**config.mk**
```make
export PLATFORM = asap7
export DESIGN_NAME = id_ex_stage
export DESIGN_NICKNAME = d
export VERILOG_FILES = /design/src/rtl/id_ex_stage.sv
export SDC_FILE = /design/constraint.sdc
export NUM_CORES = 1
export LEC_CHECK = 0
export BUFFER_PORTS_ARGS = -buffer_cell BUFx2_ASAP7_75t_R
export CORE_MARGIN = 1
export CORE_UTILIZATION = 30
export CORNER = BC
export CTS_CLUSTER_DIAMETER = 40
export DETAILED_ROUTE_END_ITERATION = 7
export PLACE_DENSITY_LB_ADDON = 0.25
export SYNTH_ARGS = -nofsm -noshare
export SYNTH_HDL_FRONTEND = slang
export SYNTH_SLANG_ARGS = --single-unit
```
**constraint.sdc**
```tcl
# times in ps, capacitances in fF
create_clock -name clk -period 310 [get_ports clk]
set_clock_uncertainty 15 [all_clocks]
set_input_delay 31 -clock clk [delete_from_list [all_inputs] [get_ports clk]]
set_output_delay 31 -clock clk [all_outputs]
set_load 5 [all_outputs]
```
**src/rtl/id_ex_stage.sv**
```systemverilog
// rtl/id_ex_stage.sv - RV32 decode-to-execute pipeline register (optional WB bypass: ID_EX_WB_BYPASS_EN)
module id_ex_stage #(
  parameter int XLEN  = 32,
  parameter int CNT_W = 16
) (
  input  logic             clk,
  input  logic             rst_n,

  input  logic             id_valid,
  output logic             id_ready,
  input  logic [XLEN-1:0]  id_pc,
  input  logic [4:0]       id_rs1,
  input  logic [4:0]       id_rs2,
  input  logic [4:0]       id_rd,
  input  logic             id_use_rs1,
  input  logic             id_use_rs2,
  input  logic [XLEN-1:0]  id_rs1_data,
  input  logic [XLEN-1:0]  id_rs2_data,
  input  logic [XLEN-1:0]  id_imm,
  input  logic [3:0]       id_alu_op,
  input  logic             id_reg_write,
  input  logic             id_mem_read,
  input  logic             id_mem_write,

  input  logic             wb_reg_write,
  input  logic [4:0]       wb_rd,
  input  logic [XLEN-1:0]  wb_data,

  input  logic             flush,

  input  logic             ex_ready,
  output logic             ex_valid,
  output logic [XLEN-1:0]  ex_pc,
  output logic [XLEN-1:0]  ex_op1,
  output logic [XLEN-1:0]  ex_op2,
  output logic [XLEN-1:0]  ex_imm,
  output logic [4:0]       ex_rd,
  output logic [3:0]       ex_alu_op,
  output logic             ex_reg_write,
  output logic             ex_mem_read,
  output logic             ex_mem_write,

  output logic [CNT_W-1:0] stall_cnt
);

  logic            advance;
  logic            hazard;
  logic            rs1_dep;
  logic            rs2_dep;
  logic [XLEN-1:0] op1_sel;
  logic [XLEN-1:0] op2_sel;

  // EX slot is free when empty or draining this cycle
  assign advance = ~ex_valid | ex_ready;

  // Load in EX whose destination feeds a source the ID instruction actually reads
  assign rs1_dep = id_use_rs1 & (id_rs1 == ex_rd);
  assign rs2_dep = id_use_rs2 & (id_rs2 == ex_rd);
  assign hazard  = ex_valid & ex_mem_read & (ex_rd != 5'd0) & id_valid & (rs1_dep | rs2_dep);

  // Flush consumes the ID instruction so it can be discarded on the redirect
  assign id_ready = flush | (advance & ~hazard);

`ifdef ID_EX_WB_BYPASS_EN
  // x0 reads zero; otherwise the same-cycle writeback overrides the register file read
  always_comb begin
    op1_sel = id_rs1_data;
    op2_sel = id_rs2_data;
    if (id_rs1 == 5'd0)
      op1_sel = '0;
    else if (wb_reg_write && (wb_rd == id_rs1))
      op1_sel = wb_data;
    if (id_rs2 == 5'd0)
      op2_sel = '0;
    else if (wb_reg_write && (wb_rd == id_rs2))
      op2_sel = wb_data;
  end
`else
  logic unused_wb;
  assign unused_wb = ^{wb_reg_write, wb_rd, wb_data};

  // x0 reads zero; the register file is relied on for write-first reads
  always_comb begin
    op1_sel = (id_rs1 == 5'd0) ? '0 : id_rs1_data;
    op2_sel = (id_rs2 == 5'd0) ? '0 : id_rs2_data;
  end
`endif

  // Stage register: reset > flush > hold > bubble > capture
  always_ff @(posedge clk) begin
    if (!rst_n) begin
      ex_valid     <= 1'b0;
      ex_pc        <= '0;
      ex_op1       <= '0;
      ex_op2       <= '0;
      ex_imm       <= '0;
      ex_rd        <= '0;
      ex_alu_op    <= '0;
      ex_reg_write <= 1'b0;
      ex_mem_read  <= 1'b0;
      ex_mem_write <= 1'b0;
      stall_cnt    <= '0;
    end else if (flush) begin
      ex_valid <= 1'b0;
    end else if (!advance) begin
      ex_valid <= ex_valid;
    end else if (hazard) begin
      ex_valid <= 1'b0;
      if (stall_cnt != {CNT_W{1'b1}})
        stall_cnt <= stall_cnt + 1'b1;
    end else begin
      ex_valid <= id_valid;
      if (id_valid) begin
        ex_pc        <= id_pc;
        ex_op1       <= op1_sel;
        ex_op2       <= op2_sel;
        ex_imm       <= id_imm;
        ex_rd        <= id_rd;
        ex_alu_op    <= id_alu_op;
        ex_reg_write <= id_reg_write;
        ex_mem_read  <= id_mem_read;
        ex_mem_write <= id_mem_write;
      end
    end
  end

endmodule
```
==> results of run 1 <==
-- routing by layer --
layer  track usage [%]  routed length, um  share of wire, %  up-vias
M2                19.8               1250                38     5718
M5                2.91                130               3.9        0
M3                15.5               1450                44      749
M1                   -                  -                 -     4269
M7                   0                  0                 0        -
M6                   0                  0                 0        0
M4                5.86                479                14      143
-- cell usage in the layout, fill, tap and decap left out, drive strengths merged, types with 2 or more instances in the layout --
cell    count
BUF       787
INV       165
DFFHQN    157
AO21      145
OA211     144
AND3       78
OR5         9
OR4         9
NOR2        8
XOR2        7
OR3         7
OAI21       5
OA21        4
AO31        4
NAND2       4
AND2        3
OR2         3
AOI211      2
AND4        2
-- final cells by class --
class	instances	share of cell area, %
multi-input combinational	438	27.3
clock inverter	3	0.151
sequential	157	27.8
tap	136	2.41
inverter	162	4.31
timing repair buffer	758	34.1
clock buffer	29	3.88
-- kinds of logic (layout without fill, tap and decap cells) --
| kind of cell | Yosys count | count (layout) | share of synthesized area (%) |
|---|---|---|---|
| flip-flops | 157 | 157 | 44.1 |
| AO/OA/AOI/OAI | 307 | 307 | 31.0 |
| buffers and inverters | 242 | 952 | 12.8 |
| XOR/XNOR | 8 | 8 | 1.24 |
| AND/OR/NAND/NOR | 123 | 123 | 10.9 |
-- tightest hold or removal path, delay by kind of cell --
kind,cells,cell delay (ps)
AOI/OAI and AO/OA,1,15
and+or+nand+nor,2,22
buffers and inverters,2,23
-- sequential cells by signal (all words and copies together) (netlist names) --
register and count:
ex_reg_write 1, ex_op1 32, ex_imm 32, ex_alu_op 4, ex_mem_write 1, ex_rd 5, ex_valid 1, ex_op2 32
stall_cnt 16, ex_mem_read 1, ex_pc 32
-- per-stage QoR --
stage	hold WS, ps	power [mW]	setup WS, ps
3_3_place_gp	24.1	1.21	43.5
3_5_place_dp	24.3	1.21	44.0
4_1_cts	-29.0	2.18	12.1
5_1_grt	0.707	2.27	11.1
6_report	1.94	2.22	19.9
2_1_floorplan	22.0	1.10	45.1
-- power breakdown --
part	leakage, nW	internal [mW]	switching [mW]	total (mW)
clock network	6.34	0.587	0.317	0.904
logic	75.3	0.262	0.220	0.482
registers	25.6	0.817	0.0134	0.831
total	107	1.67	0.550	2.22
-- worst max-delay path by stage --
| stage | end | start | slack (ps) |
|---|---|---|---|
| 2_1_floorplan | stall_cnt[1] | stall_cnt[4] | 45 |
| 3_3_place_gp | ex_pc[20] | ex_rd[0] | 44 |
| 3_5_place_dp | ex_pc[14] | ex_rd[0] | 44 |
| 4_1_cts | id_ready | ex_rd[0] | 12 |
| 5_1_grt | id_ready | ex_rd[0] | 11 |
| 6_report | ex_imm[10] | ex_rd[3] | 20 |
-- what timing repair did --
action,in CTS,in global routing
endpoints found under the setup margin,0,0
endpoints found under the hold margin,142,56
hold buffers,255,169
==> metrics.cfg, run 1 <==
[hold_path]
hp-class=primary input to register
worstHoldPathCells=5
min_from=ex_ready
whs_endpoint=ex_valid

[sta]
fmax_mhz=3450
drv_slew=0
setup-tns-final_ps=0
fin_crit_sh_pct=93.6
relSlewSlack_pct=46.6
period_minus_slack_ps=290
hold_viol_final=0
finalSetupViolations=0
rsz0062_at_grt=no
tightest_slew_ps=171

[floorplan]
die_width_um=20.6
core-area_sq_um=341
io_pins=353
initial_core_util_pct=30.5
die_y_um=20.6
core.rowCount=68
dieArea_sq_um=425

[clock_tree]
ctsResizeCount=0
cts_tree=built
cts_sinks=157
clock_latency_ps=64
cts-root-buf=BUFx4
cts_max_level=4
numCtsBuffers=17
clk_pin_slew_worst_paths_ps=13
cts_setup_buffers=0
cts_buffer_depth=2

[place]
postPlaceCellArea_sq_um=127
portBuffers=314
gp_congestion=0.559
dp_hpwl_um=2120
placed_cells=1227

[detailed_routing]
dr.pass1.iters=4
antenna_left=0
via_count=10900
vias_per_cell=6.46
dr.first_iter.drc_count=254
post_drt_wl_per_cell_um=1.97
drc=0
wirelength_um=3310

[finish]
postLayoutCoreUtil_pct=48.2
multiInputGateArea_sq_um=44.9
drive_gt1_share_pct=62.8
fin_area_sq_um=165
fillCellCount=1765
antenna_cells=0
seqCellArea_sq_um=45.8
layout.cells.non_filler=1683
syn_to_final_growth_pct=58.4
fin_nets=1729

[synth]
synth.distinct_cells=28
ys_seq_area_share_pct=44.1
synthFlopType=DFFHQNx1
postSynthAreaPerCell_sq_um=0.124
synthCells=837
syn_nets=1032
async_reset_ff_share_pct=0
ys_warn_count=1
ys_ff_latch=157
yosysMostFrequentCell=INVx1
synth_area_leaders=DFFHQNx1 44%, OA211x2 16%, AO21x1 12%, INVx1 6.8%, AND3x1 6.1%
yosys-top-cells-count=162 x INVx1, 157 x DFFHQNx1, 145 x AO21x1, 144 x OA211x2, 77 x BUFx2
synth_top_area_share_pct=44.1
yosysTopAreaCell=DFFHQNx1
synth_area_sq_um=104

[worst_setup_path]
path_buf_inv=2
r2r_start=ex_rd[3]
end_kind=register
crit_fanout=54
path_delay_family=compound AO/OA/AOI/OAI gates
timing.rr.end=ex_imm[10]
cp-start-kind=register
worstSetupPathType=register to register
reg2reg_depth=8
cp_cell_sequence=XOR2x2 > AND4x1 > AND3x1 > OAI21x1 > BUFx6f > AO21x1 > OA211x2 > BUFx2
arrival_ps=333
slowest_stage=DFFHQNx1
worstSetupPathDepth=8
cp_data_required_time_ps=353
rrSetupSlack_ps=20
critPathMaxStageDelay_ps=48

[global_routing]
grt_pass1_wl_um=4850
grt_pass1_vias=9378
grt_max_degree=76
track_usage_pct=8.91
overflow=0

[run]
drv_cap=0

[pwr]
power_leakage_nw=107
max-vdd-ir-drop_v=0.00584
pwr_density_cell_nw_per_um2=13500

[status]
status=complete, no violations

Note: power is estimated with default switching activity, not from simulation.
==> inputs of run 2 (changes only) <==
--- a/config.mk
+++ b/config.mk
@@ -5,12 +5,13 @@
 export SDC_FILE = /design/constraint.sdc
 export NUM_CORES = 1
 export LEC_CHECK = 0
-export BUFFER_PORTS_ARGS = -buffer_cell BUFx2_ASAP7_75t_R
+export ABC_AREA = 1
 export CORE_MARGIN = 1
 export CORE_UTILIZATION = 30
 export CORNER = BC
 export CTS_CLUSTER_DIAMETER = 40
 export DETAILED_ROUTE_END_ITERATION = 7
+export DONT_BUFFER_PORTS = 1
 export PLACE_DENSITY_LB_ADDON = 0.25
 export SYNTH_ARGS = -nofsm -noshare
 export SYNTH_HDL_FRONTEND = slang
==> run 2 against run 1 <==
  * The run now ends with negative hold slack unresolved
  * Global-route usage shrank 2.0 points
  * Worst hold slack lost 35 ps
  * Highest routed layer unchanged
  * Final cell count shrank 1.1%
  * Largest cell class is now multi-input combinational cells
  * Die area grew 20%
  * Maximum frequency shrank 2.2%
  * Power grew 5.3%
  * Critical endpoint is now ex_imm[2]
  * Critical path depth grew 6
==> metrics.cfg, run 2 <==
[status]
status=finished with violations
violations=negative hold slack

[clock_tree]
clock_latency_ps=67  ; +3 ps
cts_tree=built
cts-root-buf=BUFx4
cts_max_level=4  ; unchanged
clk_pin_slew_worst_paths_ps=13  ; about the same
cts_sinks=157  ; unchanged
numCtsBuffers=17  ; unchanged
cts_buffer_depth=2  ; unchanged

[worst_setup_path]
cp-startpoint=ex_rd[4]
crit_fanout=17  ; -69%
end_kind=register
arrival_ps=338  ; +5 ps
cp_data_required_time_ps=351  ; -2 ps
crit_top_cell=NOR2x2
r2r_start=ex_rd[4]
critPathMaxStageDelay_ps=55  ; +8 ps
rrSetupSlack_ps=13  ; -7 ps
cp_cell_sequence=NOR2x2 > NOR2x2 > NAND2x2 > NOR2x1 > NAND2x1 > AOI21x1 > NOR2x2 > NAND2x2 > BUFx6f > BUFx3 > OAI21x1 > BUFx2 > NOR2x1 > BUFx2
path_buf_inv=4  ; +2
slowest_stage=DFFHQNx2
path_delay_family=simple AND/OR/NAND/NOR gates
worstSetupPathType=register to register
cp-start-kind=register

[floorplan]
initial_core_util_pct=30.5  ; +0.036 points
die_width_um=22.6  ; +9.4%
dieArea_sq_um=509  ; +20%
die_y_um=22.6  ; +9.4%
core.rowCount=75  ; +10%
core-area_sq_um=416  ; +22%
io_pins=353  ; unchanged

[pwr]
p_comb_share_pct=26.1  ; +4.3 points
power.clock.fraction_pct=37.3  ; -3.5 points
pwr_density_cell_nw_per_um2=13600  ; +1.1%
power.internal_mw=1.68  ; +0.54%
p_total_mw=2.33  ; +5.3%
power_leakage_nw=109  ; +1.5%
swShare_pct=28.2  ; +3.4 points
max-vdd-ir-drop_v=0.00507  ; -13%
power.switching_uw=659  ; +20%
seqPwrFrac_pct=36.6  ; -0.9 points

[global_routing]
grt_max_degree=143  ; +88%
grt_pass1_wl_um=4390  ; -9.4%
track_usage_pct=6.86  ; -2.0 points
overflow=0  ; unchanged
grt_pass1_vias=8511  ; -9.2%

[sta]
period_minus_slack_ps=297  ; +6.56 ps
finalSetupViolations=0  ; unchanged
worst_slack_ps=13.3  ; -6.56 ps
fmax_mhz=3370  ; -2.2%
relSlewSlack_pct=13.4  ; -33 points
tightest_slew_ps=277  ; +106 ps
holdWs_ps=-32.6  ; -34.6 ps
drv_slew=0  ; unchanged
setup-tns-final_ps=0  ; unchanged
hold_viol_final=51  ; +51
fin_crit_sh_pct=95.7  ; +2.1 points

[detailed_routing]
drc=0  ; unchanged
antenna_left=0  ; unchanged
post_drt_wl_per_cell_um=1.84  ; -6.5%
via_count=9650  ; -11%
dr.first_iter.drc_count=84  ; -67%
vias_per_cell=5.80  ; -10%
wirelength_um=3060  ; -7.5%
dr.pass1.iters=4  ; unchanged

[place]
dp_hpwl_um=2020  ; -4.8%
gp_congestion=0.554  ; -0.82%
placed_cells=1121  ; -8.6%
portBuffers=0  ; -100%
dpl_worst_slack_ps=18.9  ; -25.1 ps

[synth]
syn_nets=1198  ; +16%
yosysMostFrequentCell=AND2x2
yosysTopAreaCell=DFFHQNx1
synthCells=1003  ; +20%
synthFlopType=DFFHQNx1
postSynthAreaPerCell_sq_um=0.126  ; +1.8%
ys_ff_latch=157  ; unchanged
synth.distinct_cells=27  ; -3.6%
synth_area_sq_um=127  ; +22%
ys_warn_count=1  ; unchanged
synth_top_area_share_pct=36.1  ; -7.9 points
yosys-top-cells-count=205 x AND2x2, 163 x INVx1, 157 x DFFHQNx1, 148 x OAI21x1, 85 x NOR2x2
ys_seq_area_share_pct=36.1  ; -7.9 points
synth_area_leaders=DFFHQNx1 36%, AND2x2 14%, OAI21x1 14%, NOR2x2 9.8%, INVx1 5.6%
async_reset_ff_share_pct=0  ; unchanged

[finish]
layout_commonest_cell=BUFx2
layout.cells.non_filler=1665  ; -1.1%
antenna_cells=0  ; unchanged
fin_nets=1698  ; -1.8%
drive_gt1_share_pct=58.6  ; -4.2 points
syn_to_final_growth_pct=35.3
postLayoutCoreUtil_pct=41.2  ; -7.0 points
final_cell_mix=512 x BUFx2, 205 x AND2x2, 163 x INVx1

[hold_path]
min_from=id_rs1_data[2]
hp-class=primary input to register

[run]
drv_cap=0  ; unchanged

## run 2: cell families (layout without fill, tap and decap cells)
| group | count (synthesis) | after routing | synth area share (%) |
|---|---|---|---|
| buffers and inverters | 224 | 736 | 11.1 |
| xor gates and xnor gates | 18 | 18 | 2.29 |
| AOI/OAI and AO/OA | 172 | 172 | 15.8 |
| and+or+nand+nor | 432 | 432 | 34.6 |
| DFF | 157 | 157 | 36.1 |
## run 2: path summary, 6_finish.rpt
path / end / depth (start not counted)
worst min-delay path: ex_op1[2] / 3
worst max-delay path: ex_imm[2] / 14
worst max register to register: ex_imm[2] / 14
worst min register to register: stall_cnt[15] / 1
## run 2: timing repair
action / 4_1_cts / 5_1_grt
setup buffers: 0 / 1
hold endpoints to repair: 145 / 125
gates resized for setup: 0 / 5
hold buffers: 232 / 278
setup endpoints to repair: 0 / 40
## run 2: through the flow
stage	hold WS [ps]	cell area (sq um)
floorplan	19.3	127
global placement	19.5	127
detailed placement	19.9	127
CTS	-45.0	150
global route	-37.1	171
finish	-32.6	171
## run 2: worst register-to-register path: stages (launching register included)
cell	delay (ps)
DFFHQNx2	55
NOR2x2	17
NOR2x2	10
NAND2x2	9
NOR2x1	10
NAND2x1	8
AOI21x1	22
NOR2x2	17
NAND2x2	12
BUFx6f	18
BUFx3	41
OAI21x1	15
BUFx2	20
NOR2x1	7
BUFx2	13
## run 2: cell type report
type                    count  area, sq um
clock buffers              28         5.99
clock inverters             3        0.306
inverters                 165         7.25
multi-input cells         622         66.8
fillers                  2019          244
flip-flops and latches    157         45.8
well taps                 150         4.37
repair buffers            540         40.8
## run 2: power groups by stage
stage	clock, mW	sequential (mW)	combinational, mW
5_1_grt	0.912	0.857	0.631
2_1_floorplan	0	0.870	0.415
6_report	0.870	0.855	0.610
3_3_place_gp	0	0.877	0.402
4_1_cts	0.888	0.855	0.488
3_5_place_dp	0	0.877	0.408
## run 2: layer usage
layer	wire length, um	share of wire, %	vias up	global-route usage (%)
M1	-	-	3991	-
M2	1140	37	4934	14.8
M3	1320	43	569	11.7
M4	437	14	156	4.60
M5	165	5.4	0	2.93
M6	0	0	0	0
M7	0	0	-	0
==> inputs of run 3 (changes only) <==
--- a/config.mk
+++ b/config.mk
@@ -6,8 +6,9 @@
 export NUM_CORES = 1
 export LEC_CHECK = 0
 export ABC_AREA = 1
+export ABC_CLOCK_PERIOD_IN_PS = 310
 export CORE_MARGIN = 1
-export CORE_UTILIZATION = 30
+export CORE_UTILIZATION = 60
 export CORNER = BC
 export CTS_CLUSTER_DIAMETER = 40
 export DETAILED_ROUTE_END_ITERATION = 7
==> run 3 against run 2 <==
  * The flow still finishes with violations (negative hold slack)
  * Routed wire length is 5.7% higher
  * Worst hold slack gained 19 ps
  * Critical path depth up 1
  * Count of clock-buffer cells in the layout fell by 6
  * First-iteration DRC count increased by 100%
==> metrics.cfg, run 3 (same netlist as run 2, synthesis figures left out) <==
[finish]
multiInputGateArea_sq_um=66.8  ; unchanged
fin_nets=1673  ; -1.5%
fillCellCount=697  ; -65%
drive_gt1_share_pct=57.9  ; -0.67 points
layout_commonest_cell=BUFx2
postLayoutCoreUtil_pct=81.2  ; +40 points
seqCellArea_sq_um=45.8  ; unchanged
syn_to_final_growth_pct=32.8
layout.cells.non_filler=1597  ; -4.1%
final_cell_mix=489 x BUFx2, 205 x AND2x2, 163 x INVx1
antenna_cells=0  ; unchanged

[place]
placed_cells=1071  ; -4.5%
gp_congestion=0.567  ; +2.3%
dp_hpwl_um=1770  ; -13%
portBuffers=0  ; unchanged
dpl_worst_slack_ps=26.4  ; +7.59 ps

[pwr]
power.internal_mw=1.59  ; -5.3%
power.clock.fraction_pct=35.6  ; -1.7 points
max-vdd-ir-drop_v=0.00718  ; +42%
seqPwrFrac_pct=37.5  ; +0.9 points
p_comb_share_pct=26.9  ; +0.8 points
swShare_pct=30.5  ; +2.3 points
pwr_density_cell_nw_per_um2=13600  ; -0.41%
power_leakage_nw=107  ; -1.7%
power.switching_uw=695  ; +5.6%

[detailed_routing]
vias_per_cell=6.25  ; +7.8%
via_count=9974  ; +3.4%
dr.first_iter.drc_count=171  ; +100%
wirelength_um=3240  ; +5.7%
dr.pass1.iters=4  ; unchanged
antenna_left=0  ; unchanged
post_drt_wl_per_cell_um=2.03  ; +10%
drc=0  ; unchanged

[clock_tree]
cts_max_level=4  ; unchanged
numCtsBuffers=17  ; unchanged
cts_sinks=157  ; unchanged
cts_buffer_depth=2  ; unchanged
clk_pin_slew_worst_paths_ps=13  ; about the same
cts-root-buf=BUFx4
clock_latency_ps=64  ; -3 ps
cts_tree=built

[floorplan]
die_width_um=16.5  ; -27%
die_y_um=16.5  ; -27%
initial_core_util_pct=61.2  ; +31 points
core-area_sq_um=207  ; -50%
dieArea_sq_um=273  ; -46%
io_pins=353  ; unchanged
core.rowCount=53  ; -29%

[worst_setup_path]
end_kind=register
timing.rr.end=ex_pc[20]
reg2reg_depth=15  ; +1
crit_fanout=31  ; +14
r2r_start=ex_rd[3]
cp-start-kind=register
rrSetupSlack_ps=14  ; about the same
worstSetupPathType=register to register
arrival_ps=336  ; -3 ps
cp_data_required_time_ps=349  ; -2 ps

[global_routing]
grt_pass1_wl_um=4220  ; -3.9%
overflow=0  ; unchanged
grt_pass1_vias=8523  ; +0.14%
grt_max_degree=143  ; unchanged
track_usage_pct=11.8  ; +4.9 points

[sta]
hold_viol_final=41  ; -20%
finalSetupViolations=0  ; unchanged
holdWs_ps=-14.1  ; +18.6 ps
fmax_mhz=3370  ; +0.11%
period_minus_slack_ps=296  ; -0.340 ps
fin_crit_sh_pct=95.6  ; -0.11 points
rsz0062_at_grt=no
drv_slew=0  ; unchanged
worst_slack_ps=13.6  ; +0.340 ps
tightest_slew_ps=313  ; +36.3 ps
setup-tns-final_ps=0  ; unchanged
relSlewSlack_pct=2.08  ; -11 points

[hold_path]
whs_endpoint=ex_valid
min_from=ex_ready
worstHoldPathCells=3  ; unchanged
hp-class=primary input to register

[status]
violations=negative hold slack
status=finished with violations

[run]
drv_cap=0  ; unchanged

run 3: cell count changes in the layout (fill, tap and decap cells not counted):
| cell | delta |
|---|---|
| CKINVDCx6p67 | +1 |
| BUFx2 | -23 |
| BUFx16f | -1 |
| INVx6 | +2 |
| BUFx3 | -4 |
| BUFx12 | -2 |
| BUFx6f | +1 |
| BUFx4f | -1 |
| CKINVDCx5p33 | +2 |
| BUFx24 | -1 |
| INVx3 | +2 |
run 3: cell type report:
class	instances	area share [%]
Tap cell	106	1.84
Timing Repair Buffer	515	23.0
Clock buffer	22	2.87
Clock inverter	10	0.997
Multi-Input combinational cell	622	39.7
Sequential cell	157	27.2
Inverter	165	4.31
run 3: stage by stage:
step | hold slack [ps] | power, mW | cell area [sq um]
detailed placement | 19.9 | 1.27 | 125
global placement | 19.5 | 1.27 | 125
finish | -14.1 | 2.28 | 168
floorplan | 19.3 | 1.29 | 127
global route | -16.7 | 2.32 | 168
CTS | -45.1 | 2.14 | 148
run 3: worst max path at each step:
stage | from | endpoint | slack, ps | depth (start not counted)
final | ex_rd[3] | ex_pc[20] | 14 | 15
after global routing | ex_rd[3] | ex_pc[20] | 5 | 15
after CTS | ex_rd[4] | ex_imm[17] | 6 | 13
after detailed placement | ex_rd[4] | ex_mem_write | 26 | 11
after global placement | ex_rd[4] | ex_imm[22] | 28 | 11
after floorplan | stall_cnt[0] | stall_cnt[10] | 56 | 9
run 3: timing repair:
action	in CTS	in global routing
resized for setup	0	5
setup buffers	0	4
endpoints found under the setup margin	0	39
hold endpoints to repair	145	144
hold buffers	222	267
run 3: worst max-delay path, stage by stage, from the launching register on:
cell,delay [ps]
DFFHQNx2,54
NOR2x1,15
NOR2x1,10
NAND2x1,12
NOR2x1,10
NAND2x1,8
AOI21x1,22
NOR2x2,15
NAND2x2,14
BUFx6f,16
BUFx6f,24
OAI21x1,10
BUFx2,20
BUFx2,14
NOR2x1,7
BUFx2,13
run 3: metal layers:
metal  track usage [%]  wire length [um]
M2                24.5              1010
M3                22.6              1650
M4                5.54               384
M5                5.34               192
M6                   0                 0
M7                   0                 0
run 3: power by group through the flow:
| stage | clock [mW] | sequential (mW) | combinational, mW |
|---|---|---|---|
| 2_1_floorplan | 0 | 0.870 | 0.415 |
| 3_3_place_gp | 0 | 0.877 | 0.393 |
| 3_5_place_dp | 0 | 0.877 | 0.397 |
| 4_1_cts | 0.813 | 0.854 | 0.475 |
| 5_1_grt | 0.840 | 0.858 | 0.625 |
| 6_report | 0.813 | 0.856 | 0.613 |
